`config.mk`:
```
export PLATFORM = asap7
export DESIGN_NAME = countdown_bank
export DESIGN_NICKNAME = d
export VERILOG_FILES = /design/src/rtl/countdown_bank.sv
export SDC_FILE = /design/constraint.sdc
export NUM_CORES = 1
export LEC_CHECK = 0
export ABC_AREA = 0
export BUFFER_PORTS_ARGS = -buffer_cell BUFx4_ASAP7_75t_R
export CORE_UTILIZATION = 63
export CORNER = BC
export CTS_CLUSTER_DIAMETER = 25
export DETAILED_ROUTE_END_ITERATION = 8
export PLACE_DENSITY = 0.95
export SYNTH_ARGS = -nofsm -noshare
export SYNTH_HDL_FRONTEND = slang
export SYNTH_SLANG_ARGS = --single-unit
export TNS_END_PERCENT = 50
```
`constraint.sdc`:
```
# times in ps, capacitances in fF
create_clock -name clock -period 260 [get_ports clock]
set_input_delay 13 -clock clock [delete_from_list [all_inputs] [get_ports clock]]
set_output_delay 13 -clock clock [all_outputs]
set_load 1 [all_outputs]
```
`src/rtl/countdown_bank.sv`:
```
// Bank of N independent W-bit countdown timers (one-shot or auto-reload) sharing one write port.
// Optional shared tick prescaler enabled by defining TIMER_PRESCALE_EN.
module countdown_bank #(
  parameter int W   = 8,
  parameter int N   = 4,
  parameter int DIV = 1,
  localparam int SW = (N > 1) ? $clog2(N) : 1
) (
  input  logic            clock,
  input  logic            reset,
  input  logic [SW-1:0]   sel,
  input  logic [W-1:0]    value,
  input  logic            periodic,
  input  logic            put,
  input  logic [N-1:0]    ack,
  output logic [N*W-1:0]  count,
  output logic [N-1:0]    fire,
  output logic [N-1:0]    expired
);

  logic tick;

`ifdef TIMER_PRESCALE_EN
  localparam int PW = (DIV > 1) ? $clog2(DIV) : 1;

  logic [PW-1:0] presc_q, presc_d;

  always_comb begin
    presc_d = (presc_q == PW'(DIV - 1)) ? '0 : presc_q + PW'(1);
  end

  always_ff @(posedge clock) begin
    if (!reset) begin
      presc_q <= '0;
    end else begin
      presc_q <= presc_d;
    end
  end

  assign tick = (presc_q == PW'(DIV - 1));
`else
  // Without the prescaler every edge ticks; any legal DIV (>=1) makes this constant 1.
  assign tick = (DIV >= 1);
`endif

  genvar gi;
  generate
    for (gi = 0; gi < N; gi++) begin : g_chan
      logic [W-1:0] count_q, count_d;
      logic [W-1:0] reload_q, reload_d;
      logic         mode_q, mode_d;
      logic         fire_q, fire_d;
      logic         exp_q, exp_d;
      logic         put_hit;

      // Out-of-range select codes never match any channel, so they are dropped.
      assign put_hit = put && (sel == SW'(gi));

      always_comb begin
        count_d  = count_q;
        reload_d = reload_q;
        mode_d   = mode_q;
        fire_d   = 1'b0;
        exp_d    = exp_q & ~ack[gi];
        if (put_hit) begin
          count_d  = value;
          reload_d = value;
          mode_d   = periodic;
        end else if (tick) begin
          if (count_q > W'(1)) begin
            count_d = count_q - W'(1);
          end else if (count_q == W'(1)) begin
            fire_d  = 1'b1;
            exp_d   = 1'b1;
            count_d = (mode_q && (reload_q != '0)) ? reload_q : '0;
          end
        end
      end

      always_ff @(posedge clock) begin
        if (!reset) begin
          count_q  <= '0;
          reload_q <= '0;
          mode_q   <= 1'b0;
          fire_q   <= 1'b0;
          exp_q    <= 1'b0;
        end else begin
          count_q  <= count_d;
          reload_q <= reload_d;
          mode_q   <= mode_d;
          fire_q   <= fire_d;
          exp_q    <= exp_d;
        end
      end

      assign count[gi*W +: W] = count_q;
      assign fire[gi]         = fire_q;
      assign expired[gi]      = exp_q;
    end
  endgenerate

endmodule

```
`asap7_excerpts/config.mk`:
```
# From asap7/config.mk (excerpt)
# A value set with ?= is a default, which the design's own settings replace.
export DONT_USE_CELLS          = *x1p*_ASAP7* *xp*_ASAP7*
export DONT_USE_CELLS          += SDF* ICG*
export IO_PLACER_H             ?= M4
export IO_PLACER_V             ?= M5
export PLACE_DENSITY ?= 0.60
export MIN_ROUTING_LAYER       ?= M2
export MIN_CLK_ROUTING_LAYER   ?= M4
export MAX_ROUTING_LAYER       ?= M7
```
`asap7_excerpts/tech.lef`:
```
# From asap7/lef/asap7_tech_1x_201209.lef (excerpt)
LAYER M2
  TYPE ROUTING ;
  DIRECTION HORIZONTAL ;
  WIDTH 0.018 ;
  PITCH 0.045 0.036 ;
END M2
LAYER M3
  TYPE ROUTING ;
  DIRECTION VERTICAL ;
  PITCH 0.036 ;
  WIDTH 0.018 ;
END M3
LAYER M4
  TYPE ROUTING ;
  DIRECTION HORIZONTAL ;
  PITCH 0.048 ;
  WIDTH 0.024 ;
END M4
LAYER M5
  TYPE ROUTING ;
  DIRECTION VERTICAL ;
  PITCH 0.048 ;
  WIDTH 0.024 ;
END M5
LAYER M6
  TYPE ROUTING ;
  DIRECTION HORIZONTAL ;
  PITCH 0.064 ;
  WIDTH 0.032 ;
END M6
LAYER M7
  TYPE ROUTING ;
  DIRECTION VERTICAL ;
  PITCH 0.064 ;
  WIDTH 0.032 ;
  TYPE ROUTING ;
  DIRECTION VERTICAL ;
END M7
# From asap7/lef/asap7sc7p5t_28_R_1x_220121a.lef (excerpt)
SITE asap7sc7p5t
  CLASS CORE ;
  SIZE 0.054 BY 0.270 ;
END asap7sc7p5t
```
`asap7_excerpts/setRC.tcl`:
```
# From asap7/setRC.tcl (excerpt)
# kohm/um and fF/um, for estimates until the routed wires are extracted.
set_layer_rc -layer M2 -resistance 4.62311E-02 -capacitance 1.84542E-01
set_layer_rc -layer M3 -resistance 3.63251E-02 -capacitance 1.53955E-01
set_layer_rc -layer M4 -resistance 2.03083E-02 -capacitance 1.89434E-01
set_layer_rc -layer M5 -resistance 1.93005E-02 -capacitance 1.71593E-01
set_layer_rc -layer M6 -resistance 1.18619E-02 -capacitance 1.76146E-01
set_layer_rc -layer M7 -resistance 1.25311E-02 -capacitance 1.47030E-01
set_wire_rc -signal -resistance 3.23151E-02 -capacitance 1.73323E-01
set_wire_rc -clock -resistance 5.13971E-02 -capacitance 1.44549E-01
```
`asap7_excerpts/cells.lib`:
```
/* An excerpt, not the whole library; the values are those that the flow read. It holds, for a
   selection of cell families, the type with the most instances after synthesis (run 1). It also
   covers part of the worst setup path after layout (run 1). Delay tables are given for some arcs of
   that path, cut to the rows and columns near its slews and loads. Further tables are examples,
   with their first few index points only. Units and nominal conditions, the same in each file, are
   given once. Other cells, attributes and tables are omitted. */
/* asap7/lib/NLDM/asap7sc7p5t_INVBUF_RVT_FF_nldm_220122.lib.gz */
library (asap7sc7p5t_INVBUF_RVT_FF_nldm_211120) {
  delay_model : table_lookup;
  capacitive_load_unit (1,ff);
  leakage_power_unit : "1pW";
  time_unit : "1ps";
  voltage_unit : "1V";
  nom_temperature : 0;
  nom_voltage : 0.77;
  operating_conditions (PVT_0P77V_0C) {
    process : 1;
    temperature : 0;
    voltage : 0.77;
  }
  lu_table_template (delay_template_7x7_x1) {
    variable_1 : input_net_transition;
    variable_2 : total_output_net_capacitance;
  }
  cell (BUFx2_ASAP7_75t_R) {
    area : 0.0729;
    pin (Y) {
      direction : output;
      function : "A";
      timing () {
        related_pin : "A";
        timing_sense : positive_unate;
        timing_type : combinational;
        cell_rise (delay_template_7x7_x1) {
          index_1 ("5, 10, 20");
          index_2 ("1.44, 2.88");
          values ( \
            "12.833, 15.1458", \
            "14.375, 16.6819", \
            "17.1077, 19.4002" \
          );
        }
      }
    }
    pin (A) {
      direction : input;
      capacitance : 0.577042;
      rise_capacitance : 0.577042;
      fall_capacitance : 0.576706;
    }
  }
  cell (INVx1_ASAP7_75t_R) {
    area : 0.04374;
    leakage_power () {
      value : 32.6162;
    }
    pin (Y) {
      direction : output;
      function : "!A";
    }
    pin (A) {
      direction : input;
      capacitance : 0.683716;
      rise_capacitance : 0.683678;
      fall_capacitance : 0.683716;
    }
  }
}
/* asap7/lib/NLDM/asap7sc7p5t_OA_RVT_FF_nldm_211120.lib.gz */
library (asap7sc7p5t_OA_RVT_FF_nldm_211120) {
  lu_table_template (delay_template_7x7_x1) {
    variable_1 : input_net_transition;
    variable_2 : total_output_net_capacitance;
  }
  power_lut_template (power_template_7x7_x1) {
    variable_1 : input_transition_time;
    variable_2 : total_output_net_capacitance;
  }
  cell (OA211x2_ASAP7_75t_R) {
    area : 0.11664;
    leakage_power () {
      value : 109.87;
    }
    pin (Y) {
      direction : output;
      function : "(A1 * B * C) + (A2 * B * C)";
      internal_power () {
        related_pin : "C";
        when : "(!A1 * A2 * B)";
        rise_power (power_template_7x7_x1) {
          index_1 ("5, 10, 20");
          index_2 ("1.44, 2.88, 5.76");
          values ( \
            "0.241871, 0.248194, 0.257926", \
            "0.239628, 0.245737, 0.255553", \
            "0.236844, 0.242005, 0.245015" \
          );
        }
      }
    }
    pin (A1) {
      direction : input;
      capacitance : 0.541166;
      rise_capacitance : 0.536639;
      fall_capacitance : 0.541166;
    }
    pin (A2) {
      direction : input;
      capacitance : 0.570419;
      rise_capacitance : 0.570067;
      fall_capacitance : 0.570419;
    }
    pin (B) {
      direction : input;
      capacitance : 0.437017;
      rise_capacitance : 0.437017;
      fall_capacitance : 0.430291;
    }
    pin (C) {
      direction : input;
      capacitance : 0.447261;
      rise_capacitance : 0.447261;
      fall_capacitance : 0.439142;
    }
  }
  cell (OA21x2_ASAP7_75t_R) {
    area : 0.10206;
    pin (Y) {
      direction : output;
      function : "(A1 * B) + (A2 * B)";
      timing () {
        related_pin : "A1";
        timing_sense : positive_unate;
        timing_type : combinational;
        cell_rise (delay_template_7x7_x1) {
          index_1 ("10, 20");
          index_2 ("1.44, 2.88, 5.76");
          values ( \
            "17.2546, 19.8084, 24.1784", \
            "20.0816, 22.6091, 26.9702" \
          );
        }
      }
    }
    pin (A1) {
      direction : input;
      capacitance : 0.618357;
      rise_capacitance : 0.61012;
      fall_capacitance : 0.618357;
    }
    pin (A2) {
      direction : input;
      capacitance : 0.64849;
      rise_capacitance : 0.64849;
      fall_capacitance : 0.648421;
    }
    pin (B) {
      direction : input;
      capacitance : 0.636321;
      rise_capacitance : 0.636321;
      fall_capacitance : 0.629252;
    }
  }
}
/* asap7/lib/NLDM/asap7sc7p5t_SIMPLE_RVT_FF_nldm_211120.lib.gz */
library (asap7sc7p5t_SIMPLE_RVT_FF_nldm_250407) {
  lu_table_template (delay_template_7x7) {
    variable_1 : input_net_transition;
    variable_2 : total_output_net_capacitance;
  }
  cell (AND2x2_ASAP7_75t_R) {
    area : 0.08748;
    pin (Y) {
      direction : output;
      function : "(A * B)";
      timing () {
        related_pin : "B";
        timing_sense : positive_unate;
        timing_type : combinational;
        cell_rise (delay_template_7x7) {
          index_1 ("40, 80");
          index_2 ("1.44, 2.88, 5.76");
          values ( \
            "22.2, 24.7497, 29.1523", \
            "26.787, 29.3834, 33.8191" \
          );
        }
      }
    }
    pin (A) {
      direction : input;
      capacitance : 0.565527;
      rise_capacitance : 0.565527;
      fall_capacitance : 0.554236;
    }
    pin (B) {
      direction : input;
      capacitance : 0.577011;
      rise_capacitance : 0.576139;
      fall_capacitance : 0.577011;
    }
  }
  cell (AND3x1_ASAP7_75t_R) {
    area : 0.08748;
    pin (Y) {
      direction : output;
      function : "(A * B * C)";
      timing () {
        related_pin : "B";
        timing_sense : positive_unate;
        timing_type : combinational;
        cell_rise (delay_template_7x7) {
          index_1 ("10, 20");
          index_2 ("0.72, 1.44");
          values ( \
            "17.7186, 20.3156", \
            "19.5793, 22.1907" \
          );
        }
      }
    }
    pin (A) {
      direction : input;
      capacitance : 0.653322;
      rise_capacitance : 0.652422;
      fall_capacitance : 0.653322;
    }
    pin (B) {
      direction : input;
      capacitance : 0.612447;
      rise_capacitance : 0.612447;
      fall_capacitance : 0.601276;
    }
    pin (C) {
      direction : input;
      capacitance : 0.645417;
      rise_capacitance : 0.645417;
      fall_capacitance : 0.633478;
    }
  }
  cell (AND4x1_ASAP7_75t_R) {
    area : 0.10206;
    pin (Y) {
      direction : output;
      function : "(A * B * C * D)";
      timing () {
        related_pin : "A";
        timing_sense : positive_unate;
        timing_type : combinational;
        cell_rise (delay_template_7x7) {
          index_1 ("10, 20, 40, 80");
          index_2 ("5.76, 11.52");
          values ( \
            "36.3079, 51.8426", \
            "38.8797, 54.4157", \
            "42.9974, 58.6001", \
            "48.3928, 64.3509" \
          );
        }
      }
    }
    pin (A) {
      direction : input;
      capacitance : 0.65759;
      rise_capacitance : 0.656388;
      fall_capacitance : 0.65759;
    }
    pin (B) {
      direction : input;
      capacitance : 0.613859;
      rise_capacitance : 0.613859;
      fall_capacitance : 0.603316;
    }
    pin (C) {
      direction : input;
      capacitance : 0.612111;
      rise_capacitance : 0.612111;
      fall_capacitance : 0.600632;
    }
    pin (D) {
      direction : input;
      capacitance : 0.630056;
      rise_capacitance : 0.630056;
      fall_capacitance : 0.617848;
    }
  }
}
/* asap7/lib/NLDM/asap7sc7p5t_SEQ_RVT_FF_nldm_220123.lib */
library (asap7sc7p5t_SEQ_RVT_FF_nldm_220123) {
  lu_table_template (delay_template_7x7) {
    variable_1 : input_net_transition;
    variable_2 : total_output_net_capacitance;
  }
  power_lut_template (passive_power_template_7x1) {
    variable_1 : input_transition_time;
  }
  cell (DFFHQNx1_ASAP7_75t_R) {
    area : 0.2916;
    leakage_power () {
      value : 150.698;
    }
    pin (QN) {
      direction : output;
      function : "IQN";
      timing () {
        related_pin : "CLK";
        timing_sense : non_unate;
        timing_type : rising_edge;
        cell_rise (delay_template_7x7) {
          index_1 ("10, 20, 40");
          index_2 ("2.88, 5.76, 11.52");
          values ( \
            "44.0722, 53.2093, 69.1807", \
            "46.6707, 55.7888, 71.7458", \
            "50.3807, 59.4977, 75.4545" \
          );
        }
      }
    }
    pin (CLK) {
      direction : input;
      capacitance : 0.52201;
      rise_capacitance : 0.517449;
      fall_capacitance : 0.52201;
      internal_power () {
        when : "(!D * !QN)";
        fall_power (passive_power_template_7x1) {
          index_1 ("5, 10, 20");
          values ( \
            "0.729938, 0.724046, 0.718802" \
          );
        }
      }
    }
    pin (D) {
      direction : input;
      capacitance : 0.62135;
      rise_capacitance : 0.62135;
      fall_capacitance : 0.619256;
    }
    ff (IQN,IQNN) {
      clocked_on : "CLK";
      next_state : "!D";
    }
  }
}
```
* Word level (Yosys, flattened, before mapping)
Cells that the tools add are included.
** Operators by class
- Add/sub/neg operators :: 4
- Magnitude comparators :: 4
- Equality and inequality tests :: 7
- Muxes and demuxes :: 32
- Bitwise logic cells :: 9
- Reductions and logical operators :: 21
** Operators with widths (number)
- 8-bit 2-to-1 mux :: 16
- 8-bit by 1-bit equality test with 1-bit output, second input constant :: 4
- 8-bit by 1-bit greater-than comparator with 1-bit output, second input constant :: 4
- 8-bit nonzero test :: 4
- 8-bit by 1-bit subtractor with 8-bit output, second input constant :: 4
- 1-bit 2-to-1 mux :: 16
- 3-bit nonzero test :: 4
- 3-bit OR reduction :: 4
- 1-bit logical AND :: 8
- 1-bit NOT :: 5
- 1-bit AND :: 4
- 2-bit equality test, second input constant :: 2
- 2-bit by 1-bit equality test with 1-bit output, second input constant :: 1
- 2-bit logical NOT :: 1
** Storage, ports and cells
- Bits in registers :: 76
- Input bits :: 18
- Logic and storage cells :: 97

* Longest topological paths before layout
Gate-level depths: netlist (run 1).
- Depth in word-level cells :: 6
- Mapped depth :: 6

* Worst setup path before layout (run 1)
Ideal clock, no wire load.
- Path kind :: register to register
- Start :: register g_chan[0].count_q[1]
- End :: register g_chan[0].count_q[4]
- Library setup time :: 10.1 ps
- Arrival time :: 160.7 ps
- Data required time :: 249.9 ps
- Setup slack :: 89.2 ps
- Stages on the path, launching flop included :: 6
- Cells stage by stage :: DFFHQNx1 -> AND4x1 -> BUFx2 -> XNOR2x2 -> AO221x1 -> OA211x2
** On the way
- Longest elaborated chain between the ends :: 3
** Ends and longest elaborated chain
- from (decl) :: line 49 : logic [W-1:0] count_q, count_d;
- from (signal assigned) :: line 88 : count_q <= count_d;
- 8-bit by 1-bit subtractor with 8-bit output or 8-bit by 1-bit greater-than comparator with 1-bit output (tied branches) :: line 71, 70
- 8-bit 2-to-1 mux :: line 70 : if (count_q > W'(1)) begin
- 8-bit 2-to-1 mux :: line 65 : if (put_hit) begin
Several ways; a longest one is shown, not always the timed one.
A chain may end at the register's enable or synchronous reset.

* Final worst setup path (run 1)
- Start :: register g_chan[0].count_q[1]
- End :: register g_chan[0].exp_q
** On the way
- Longest elaborated chain between the ends :: 4
** Ends and longest elaborated chain
- branches (longest 2 deep; another with 8-bit by 1-bit greater-than comparator with 1-bit output)
- 1-bit 2-to-1 mux * :: line 70
- 1-bit 2-to-1 mux * :: line 65
- to (signal assigned) :: line 92 : exp_q <= exp_d;
- to (decl) :: line 53 : logic exp_q, exp_d;
Every way passes the cells marked *.

* Use of the excerpt's cells after synthesis (run 1)
** Cells by type
- DFFHQNx1 :: number 76, area 22.162 µm²
- INVx1 :: number 75, area 3.280 µm²
- OA211x2 :: number 36, area 4.199 µm²
- OA21x2 :: number 27, area 2.756 µm²
- BUFx2 :: number 24, area 1.750 µm²
- AND4x1 :: number 22, area 2.245 µm²
- AND3x1 :: number 21, area 1.837 µm²
- AND2x2 :: number 20, area 1.750 µm²
- other types (30) :: number 181, area 20.252 µm²
- total :: number 482, area 60.230 µm²

* Slew, load and delay along the final worst setup path (run 1)
With extracted wires. A load is pins plus wire; the timer also models wire resistance, so a delay can differ from the table's value at that load.
** Launch
- Path kind :: register to register
- Launch clock arrival :: 47.5 ps
** Arcs
- DFFHQNx1 :: timing arc CLK -> QN, edges rise -> rise, wire delay to the input 0.0 ps, input slew 27.3 ps, load 4.71 fF, arc delay 53.6 ps, output arrival 101.1 ps
- AND4x1 :: timing arc A -> Y, edges rise -> rise, wire delay to the input 0.3 ps, input slew 37.6 ps, load 10.77 fF, arc delay 55.1 ps, output arrival 156.5 ps
- AND2x2 :: timing arc B -> Y, edges rise -> rise, wire delay to the input 2.2 ps, input slew 72.6 ps, load 2.19 fF, arc delay 27.2 ps, output arrival 185.9 ps
- AND3x1 :: timing arc B -> Y, edges rise -> rise, wire delay to the input 0.2 ps, input slew 12.2 ps, load 1.40 fF, arc delay 20.5 ps, output arrival 206.6 ps
- OA21x2 :: timing arc A1 -> Y, edges rise -> rise, wire delay to the input 0.1 ps, input slew 14.4 ps, load 0.59 fF, arc delay 17.0 ps, output arrival 223.7 ps
- BUFx2 :: timing arc A -> Y, edges rise -> rise, wire delay to the input 0.0 ps, input slew 6.8 ps, load 0.72 fF, arc delay 12.2 ps, output arrival 235.9 ps
** End of the path
- Arrival time :: 235.9 ps
- Data required time :: 303.2 ps
- Setup slack :: 67.3 ps

==> flow_summary.ini, run 1 <==
[worst_setup_path]
r2r-end = g_chan[0].exp_q
crit_start = g_chan[0].count_q[1]
criticalPathCategory = reg2reg
end_kind = flip-flop
crit_path_start_kind = flip-flop
r2r_start = g_chan[0].count_q[1]
worst_ep_required_time_ps = 303
r2r_slack_ps = 67
path_max_fanout = 11
r2r_cells = 5
arrival_ps = 236

[grt]
grt_util_all_layers_pct = 10.55
grt_pass1_wl_um = 1898
first_global_vias = 4055
overflow = 0
grt_max_degree = 27

[clock_network]
htree_levels = 3
post-cts-setup-buffers = 0
postCtsHoldBufs = 21
cts_tree = built
cts.sinks = 76
numCtsBuffers = 9
cts_max_path_buffers = 2
root_buffer = BUFx2
path_clk_slew_ps = 27
cts_resized = 0
clk_latency_ps = 48

[final_layout]
final_nets = 553
fillers = 447
synthToLayoutAreaGrowth_pct = 13.22
design_area_um2 = 68.19
drive_gt1_share_pct = 39.70
post-route-util_pct = 74.24
seq_area_um2 = 22.16
layout_common_cells = DFFHQNx1 (76), INVx1 (75), BUFx4 (57)
layout_commonest_cell = DFFHQNx1
num_antenna_cells = 0
multi_input_area_um2 = 31.29

[die]
die_h_um = 11.78
ios = 58
start_util_pct = 65.57
die_area_um2 = 138.7
die_x_um = 11.78
placementRows = 35
core_um2 = 91.85

[detailed_routing]
drt_iter0_drc = 143
vias = 4597
drc = 0
finalWirelength_um = 1185
ant_nets = 0
drt-pass1-iter-count = 4
post_drt_via_cell_ratio = 7.548
wl_per_cell_um = 1.946

[sta]
min_period_ps = 192.7
rsz0062_at_grt = false
fin_setup_tns_ps = 0
tightest_slew_ps = 106.3
finalHoldViolCount = 0
fin_skew_ps = 3.963
slew_headroom_pct = 66.79
setup_viol = 0
drv_slew = 0
fin_crit_sh_pct = 74.12
maxClockFrequency_mhz = 5189

[flow_run]
cap_violations = 0

[place]
routabilityCongestion = 0.5938
dp_hpwl_um = 842.9
dpl_cell_area_um2 = 64.74
io_buffers = 57

[yosys]
synthesis.area_um2 = 60.23
syn_nets = 500
ys_ff_latch = 76
synthesis.instances = 482
ys_seq_area_share_pct = 36.79
ys_types = 38
postSynthAreaPerCell_um2 = 0.1250
synth_warnings = 1

[hold_path]
hp-class = in2reg
holdPathStages = 4
min_to = g_chan[3].reload_q[4]
worstHoldStart = value[4]

[power]
cellLeakagePower_uw = 0.04347
ir_worst_vdd_uv = 11410
powerDensity_nw_per_um2 = 32790

[outcome]
status = finished, final reports clean
cell usage after synthesis, drive strengths merged:
library cell / n / area, um^2
AND2: 21 / 1.895
DFFHQN: 76 / 22.16
AO21: 16 / 1.400
OA21: 27 / 2.756
AND4: 23 / 2.362
XOR2: 1 / 0.1604
OR4: 8 / 0.8165
OA31: 4 / 0.8748
NOR2: 16 / 1.400
AO22: 4 / 0.5249
AO32: 7 / 0.8165
AO221: 5 / 0.7290
AO222: 1 / 0.1750
OR2: 9 / 0.7873
OA33: 2 / 0.2916
OAI22: 1 / 0.1458
BUF: 39 / 3.441
AND5: 5 / 0.5832
OA211: 36 / 4.199
OR5: 1 / 0.1166
AOI21: 15 / 1.750
OR3: 25 / 2.187
AOI211: 1 / 0.1750
NAND3: 4 / 0.6415
OAI21: 6 / 0.6998
XNOR2: 10 / 1.604
NAND2: 18 / 1.750
AND3: 23 / 2.041
INV: 76 / 3.339
AOI221: 2 / 0.4082
cells by family (layout without fill, tap and decap cells):
group	count (synthesis)	in the layout	synth area share [%]
AO/OA/AOI/OAI	127	127	24.81
XOR/XNOR	11	11	2.929
buffers and inverters	115	172	11.26
flip-flops	76	76	36.79
AND/OR/NAND/NOR	153	153	24.21
routing by layer:
metal  GRT usage (%)  wire length [um]
M2             23.56               382
M3             21.39               596
M4             3.420               172
M5             3.086                34
M6                 0                 0
M7                 0                 0
how the worst max path moves through the flow:
stage	end	depth (start not counted)
after floorplan	g_chan[0].count_q[4]	5
after global placement	g_chan[1].count_q[6]	5
after detailed placement	g_chan[0].count_q[4]	4
after CTS	g_chan[0].exp_q	5
after global routing	g_chan[0].exp_q	5
final	g_chan[0].exp_q	5
final cells by class:
class	count	share of cell area, %
inverters	76	4.896
flip-flops and latches	76	32.50
clock inverters	2	0.2138
clock buffers	13	2.395
repair buffers	81	11.12
multi-input cells	291	45.88
well taps	70	2.993
report_power, final:
| group | leakage (uW) | switching (uW) | internal (uW) |
|---|---|---|---|
| clock | 0.00145 | 157 | 158 |
| sequential | 0.0124 | 139 | 603 |
| combinational | 0.0297 | 518 | 661 |
state kept, by name, summed over array words and instances (netlist names):
signal,cells
g_chan.mode_q,4
g_chan.exp_q,4
g_chan.fire_q,4
g_chan.reload_q,32
g_chan.count_q,32
worst max-delay path, stage by stage (launching register included):
cell      delay [ps]
DFFHQNx1          54
AND4x1            55
AND2x2            27
AND3x1            21
OA21x2            17
BUFx2             12
through the flow:
| step | setup WS, ps | hold slack [ps] | total power (uW) | instances |
|---|---|---|---|---|
| 6_report | 67.28 | 2.239 | 2236 | 609 |
| 5_1_grt | 62.88 | 0.8802 | 2302 | 609 |
| 4_1_cts | 69.28 | 0.05929 | 2229 | 607 |
| 3_5_place_dp | 70.14 | 36.36 | 1919 | 571 |
| 3_3_place_gp | 73.96 | 36.40 | 1901 | 571 |
| 2_1_floorplan | 89.20 | 16.05 | 1747 | 482 |
Note: power is estimated with default switching activity, not from simulation.
==> run 2: changes to the inputs <==
--- a/config.mk
+++ b/config.mk
@@ -7,11 +7,11 @@
 export LEC_CHECK = 0
 export ABC_AREA = 0
 export BUFFER_PORTS_ARGS = -buffer_cell BUFx4_ASAP7_75t_R
-export CORE_UTILIZATION = 63
+export CORE_UTILIZATION = 53
 export CORNER = BC
 export CTS_CLUSTER_DIAMETER = 25
 export DETAILED_ROUTE_END_ITERATION = 8
-export PLACE_DENSITY = 0.95
+export PLACE_DENSITY = 0.89
 export SYNTH_ARGS = -nofsm -noshare
 export SYNTH_HDL_FRONTEND = slang
 export SYNTH_SLANG_ARGS = --single-unit
==> constraint.sdc (replaced) <==
# times in ps, capacitances in fF
create_clock -name clock -period 163 [get_ports clock]
set_input_delay 8.15 -clock clock [delete_from_list [all_inputs] [get_ports clock]]
set_output_delay 8.15 -clock clock [all_outputs]
set_load 1 [all_outputs]
==> flow_summary.ini, run 2 (synthesis results as in run 1) <==
[worst_setup_path]
path_max_fanout = 5
crit_path_start_kind = flip-flop
critical_path.max_stage_delay_ps = 51
end_kind = flip-flop
cp_num_buf_inv = 0
cp_cell_sequence = AND4x2 > AND3x2 > AO221x1 > OA211x2
critPathTopFamily = simple AND/OR/NAND/NOR gates
arrival_ps = 204
crit_slowest_cell = DFFHQNx1
criticalPathCategory = reg2reg
worst_ep_required_time_ps = 204

[die]
core_um2 = 111.5
placementRows = 39
die_area_um2 = 160.3
start_util_pct = 54.04
ios = 58
die_h_um = 12.66
die_x_um = 12.66

[place]
dp_hpwl_um = 915.7
dp.cells = 630
routabilityCongestion = 0.5465
io_buffers = 57
dpl_cell_area_um2 = 69.72

[clock_network]
htree_levels = 3
cts_max_path_buffers = 2
path_clk_slew_ps = 32
root_buffer = BUFx2
cts_tree = built
numCtsBuffers = 9
clk_latency_ps = 50
cts.sinks = 76

[detailed_routing]
post_drt_via_cell_ratio = 7.085
ant_nets = 0
drt-pass1-iter-count = 4
wl_per_cell_um = 1.897
drt_iter0_drc = 161
vias = 4825
finalWirelength_um = 1292
drc = 0

[grt]
grt_max_degree = 32
top_usage_layer = M2
overflow = 0
m3_usage_pct = 19.55
grt_pass1_wl_um = 2103
grt_util_all_layers_pct = 9.824
grtUsagem4_pct = 3.436
use_m2_pct = 22.61
first_global_vias = 4494

[sta]
worst_hold_slack_ps = 3.343
min_period_ps = 163.8
fin_crit_sh_pct = 100.5
slew_headroom_pct = 80.97
maxClockFrequency_mhz = 6106
drv_slew = 0
finalHoldViolCount = 0
rsz0062_at_grt = true
fin_ws_ps = -0.7743
setup_viol = 3
tightest_slew_ps = 60.91
fin_skew_ps = 4.396
fin_setup_tns_ps = -1.232

[final_layout]
layout_common_cells = DFFHQNx1 (74), INVx1 (70), BUFx4 (56)
num_antenna_cells = 0
synthToLayoutAreaGrowth_pct = 23.60
design_area_um2 = 74.45
instances_no_fill = 681
top_regs = g_chan.count_q: 32 flops, g_chan.reload_q: 32 flops
post-route-util_pct = 66.80
final_nets = 616
layout_commonest_cell = DFFHQNx1
drive_gt1_share_pct = 47.93

[outcome]
status = finished, violations left
violations = setup timing

[power]
powerDensity_nw_per_um2 = 52420
ir_worst_vdd_uv = 23160
cellLeakagePower_uw = 0.05028

[flow_run]
cap_violations = 0

[hold_path]
hp-class = in2reg
-- run 2: cell count changes in the layout (fill, tap and decap cells not counted), moves of 3 or more --
cell	change
BUFx6f	+5
BUFx2	+6
INVx1	-5
BUFx3	+50
AND4x2	+3
INVx2	+4
-- run 2: worst paths after layout --
path                         startpoint                     to  slack [ps]  cells past startpoint
hold reg to reg   g_chan[3].reload_q[4]  g_chan[3].reload_q[4]          42                      1
setup / recovery   g_chan[2].count_q[2]   g_chan[2].count_q[5]        -0.8                      4
hold / removal                   sel[1]   g_chan[3].count_q[2]           3                      4
setup reg to reg   g_chan[2].count_q[2]   g_chan[2].count_q[5]        -0.8                      4
-- run 2: area by class of cell --
type,instances,area [um^2]
Clock buffer,11,1.327
Clock inverter,5,0.4811
Fill cell,547,37.00
Inverter,76,3.441
Multi-Input combinational cell,292,31.52
Sequential cell,76,22.19
Tap cell,78,2.274
Timing Repair Buffer,143,13.21
-- run 2: worst min-delay path, stage by stage --
cell      delay (ps)
BUFx4             20
INVx2              9
OA33x2            16
AOI221x1          11
-- run 2: per-stage QoR --
step                      total power (uW)  setup slack [ps]
after floorplan                       2799            -3.800
after global placement                3295            -4.310
after detailed placement              3332            -11.36
after CTS                             3849           -0.3985
after global routing                  4022            -3.566
final                                 3903           -0.7743
-- run 2: report_power, final --
| group | leakage, uW | switching (uW) | internal, uW | total, uW |
|---|---|---|---|---|
| Clock | 0.00145 | 287 | 223 | 509 |
| Combinational | 0.0364 | 1010 | 1300 | 2310 |
| Sequential | 0.0124 | 116 | 964 | 1080 |
-- run 2: metal layers --
layer,wire (um),vias to the layer above
M5,30,0
M4,154,38
M6,0,0
M7,0,-
M2,465,2539
M1,-,1911
M3,641,337
-- run 2: timing repair --
action | in CTS | in global routing
gates cloned | 0 | 1
setup buffers | 1 | 3
setup endpoints to repair | 14 | 23
resized for setup | 5 | 11
pin swaps | 0 | 2
hold endpoints to repair | 46 | 3
hold buffers | 28 | 2
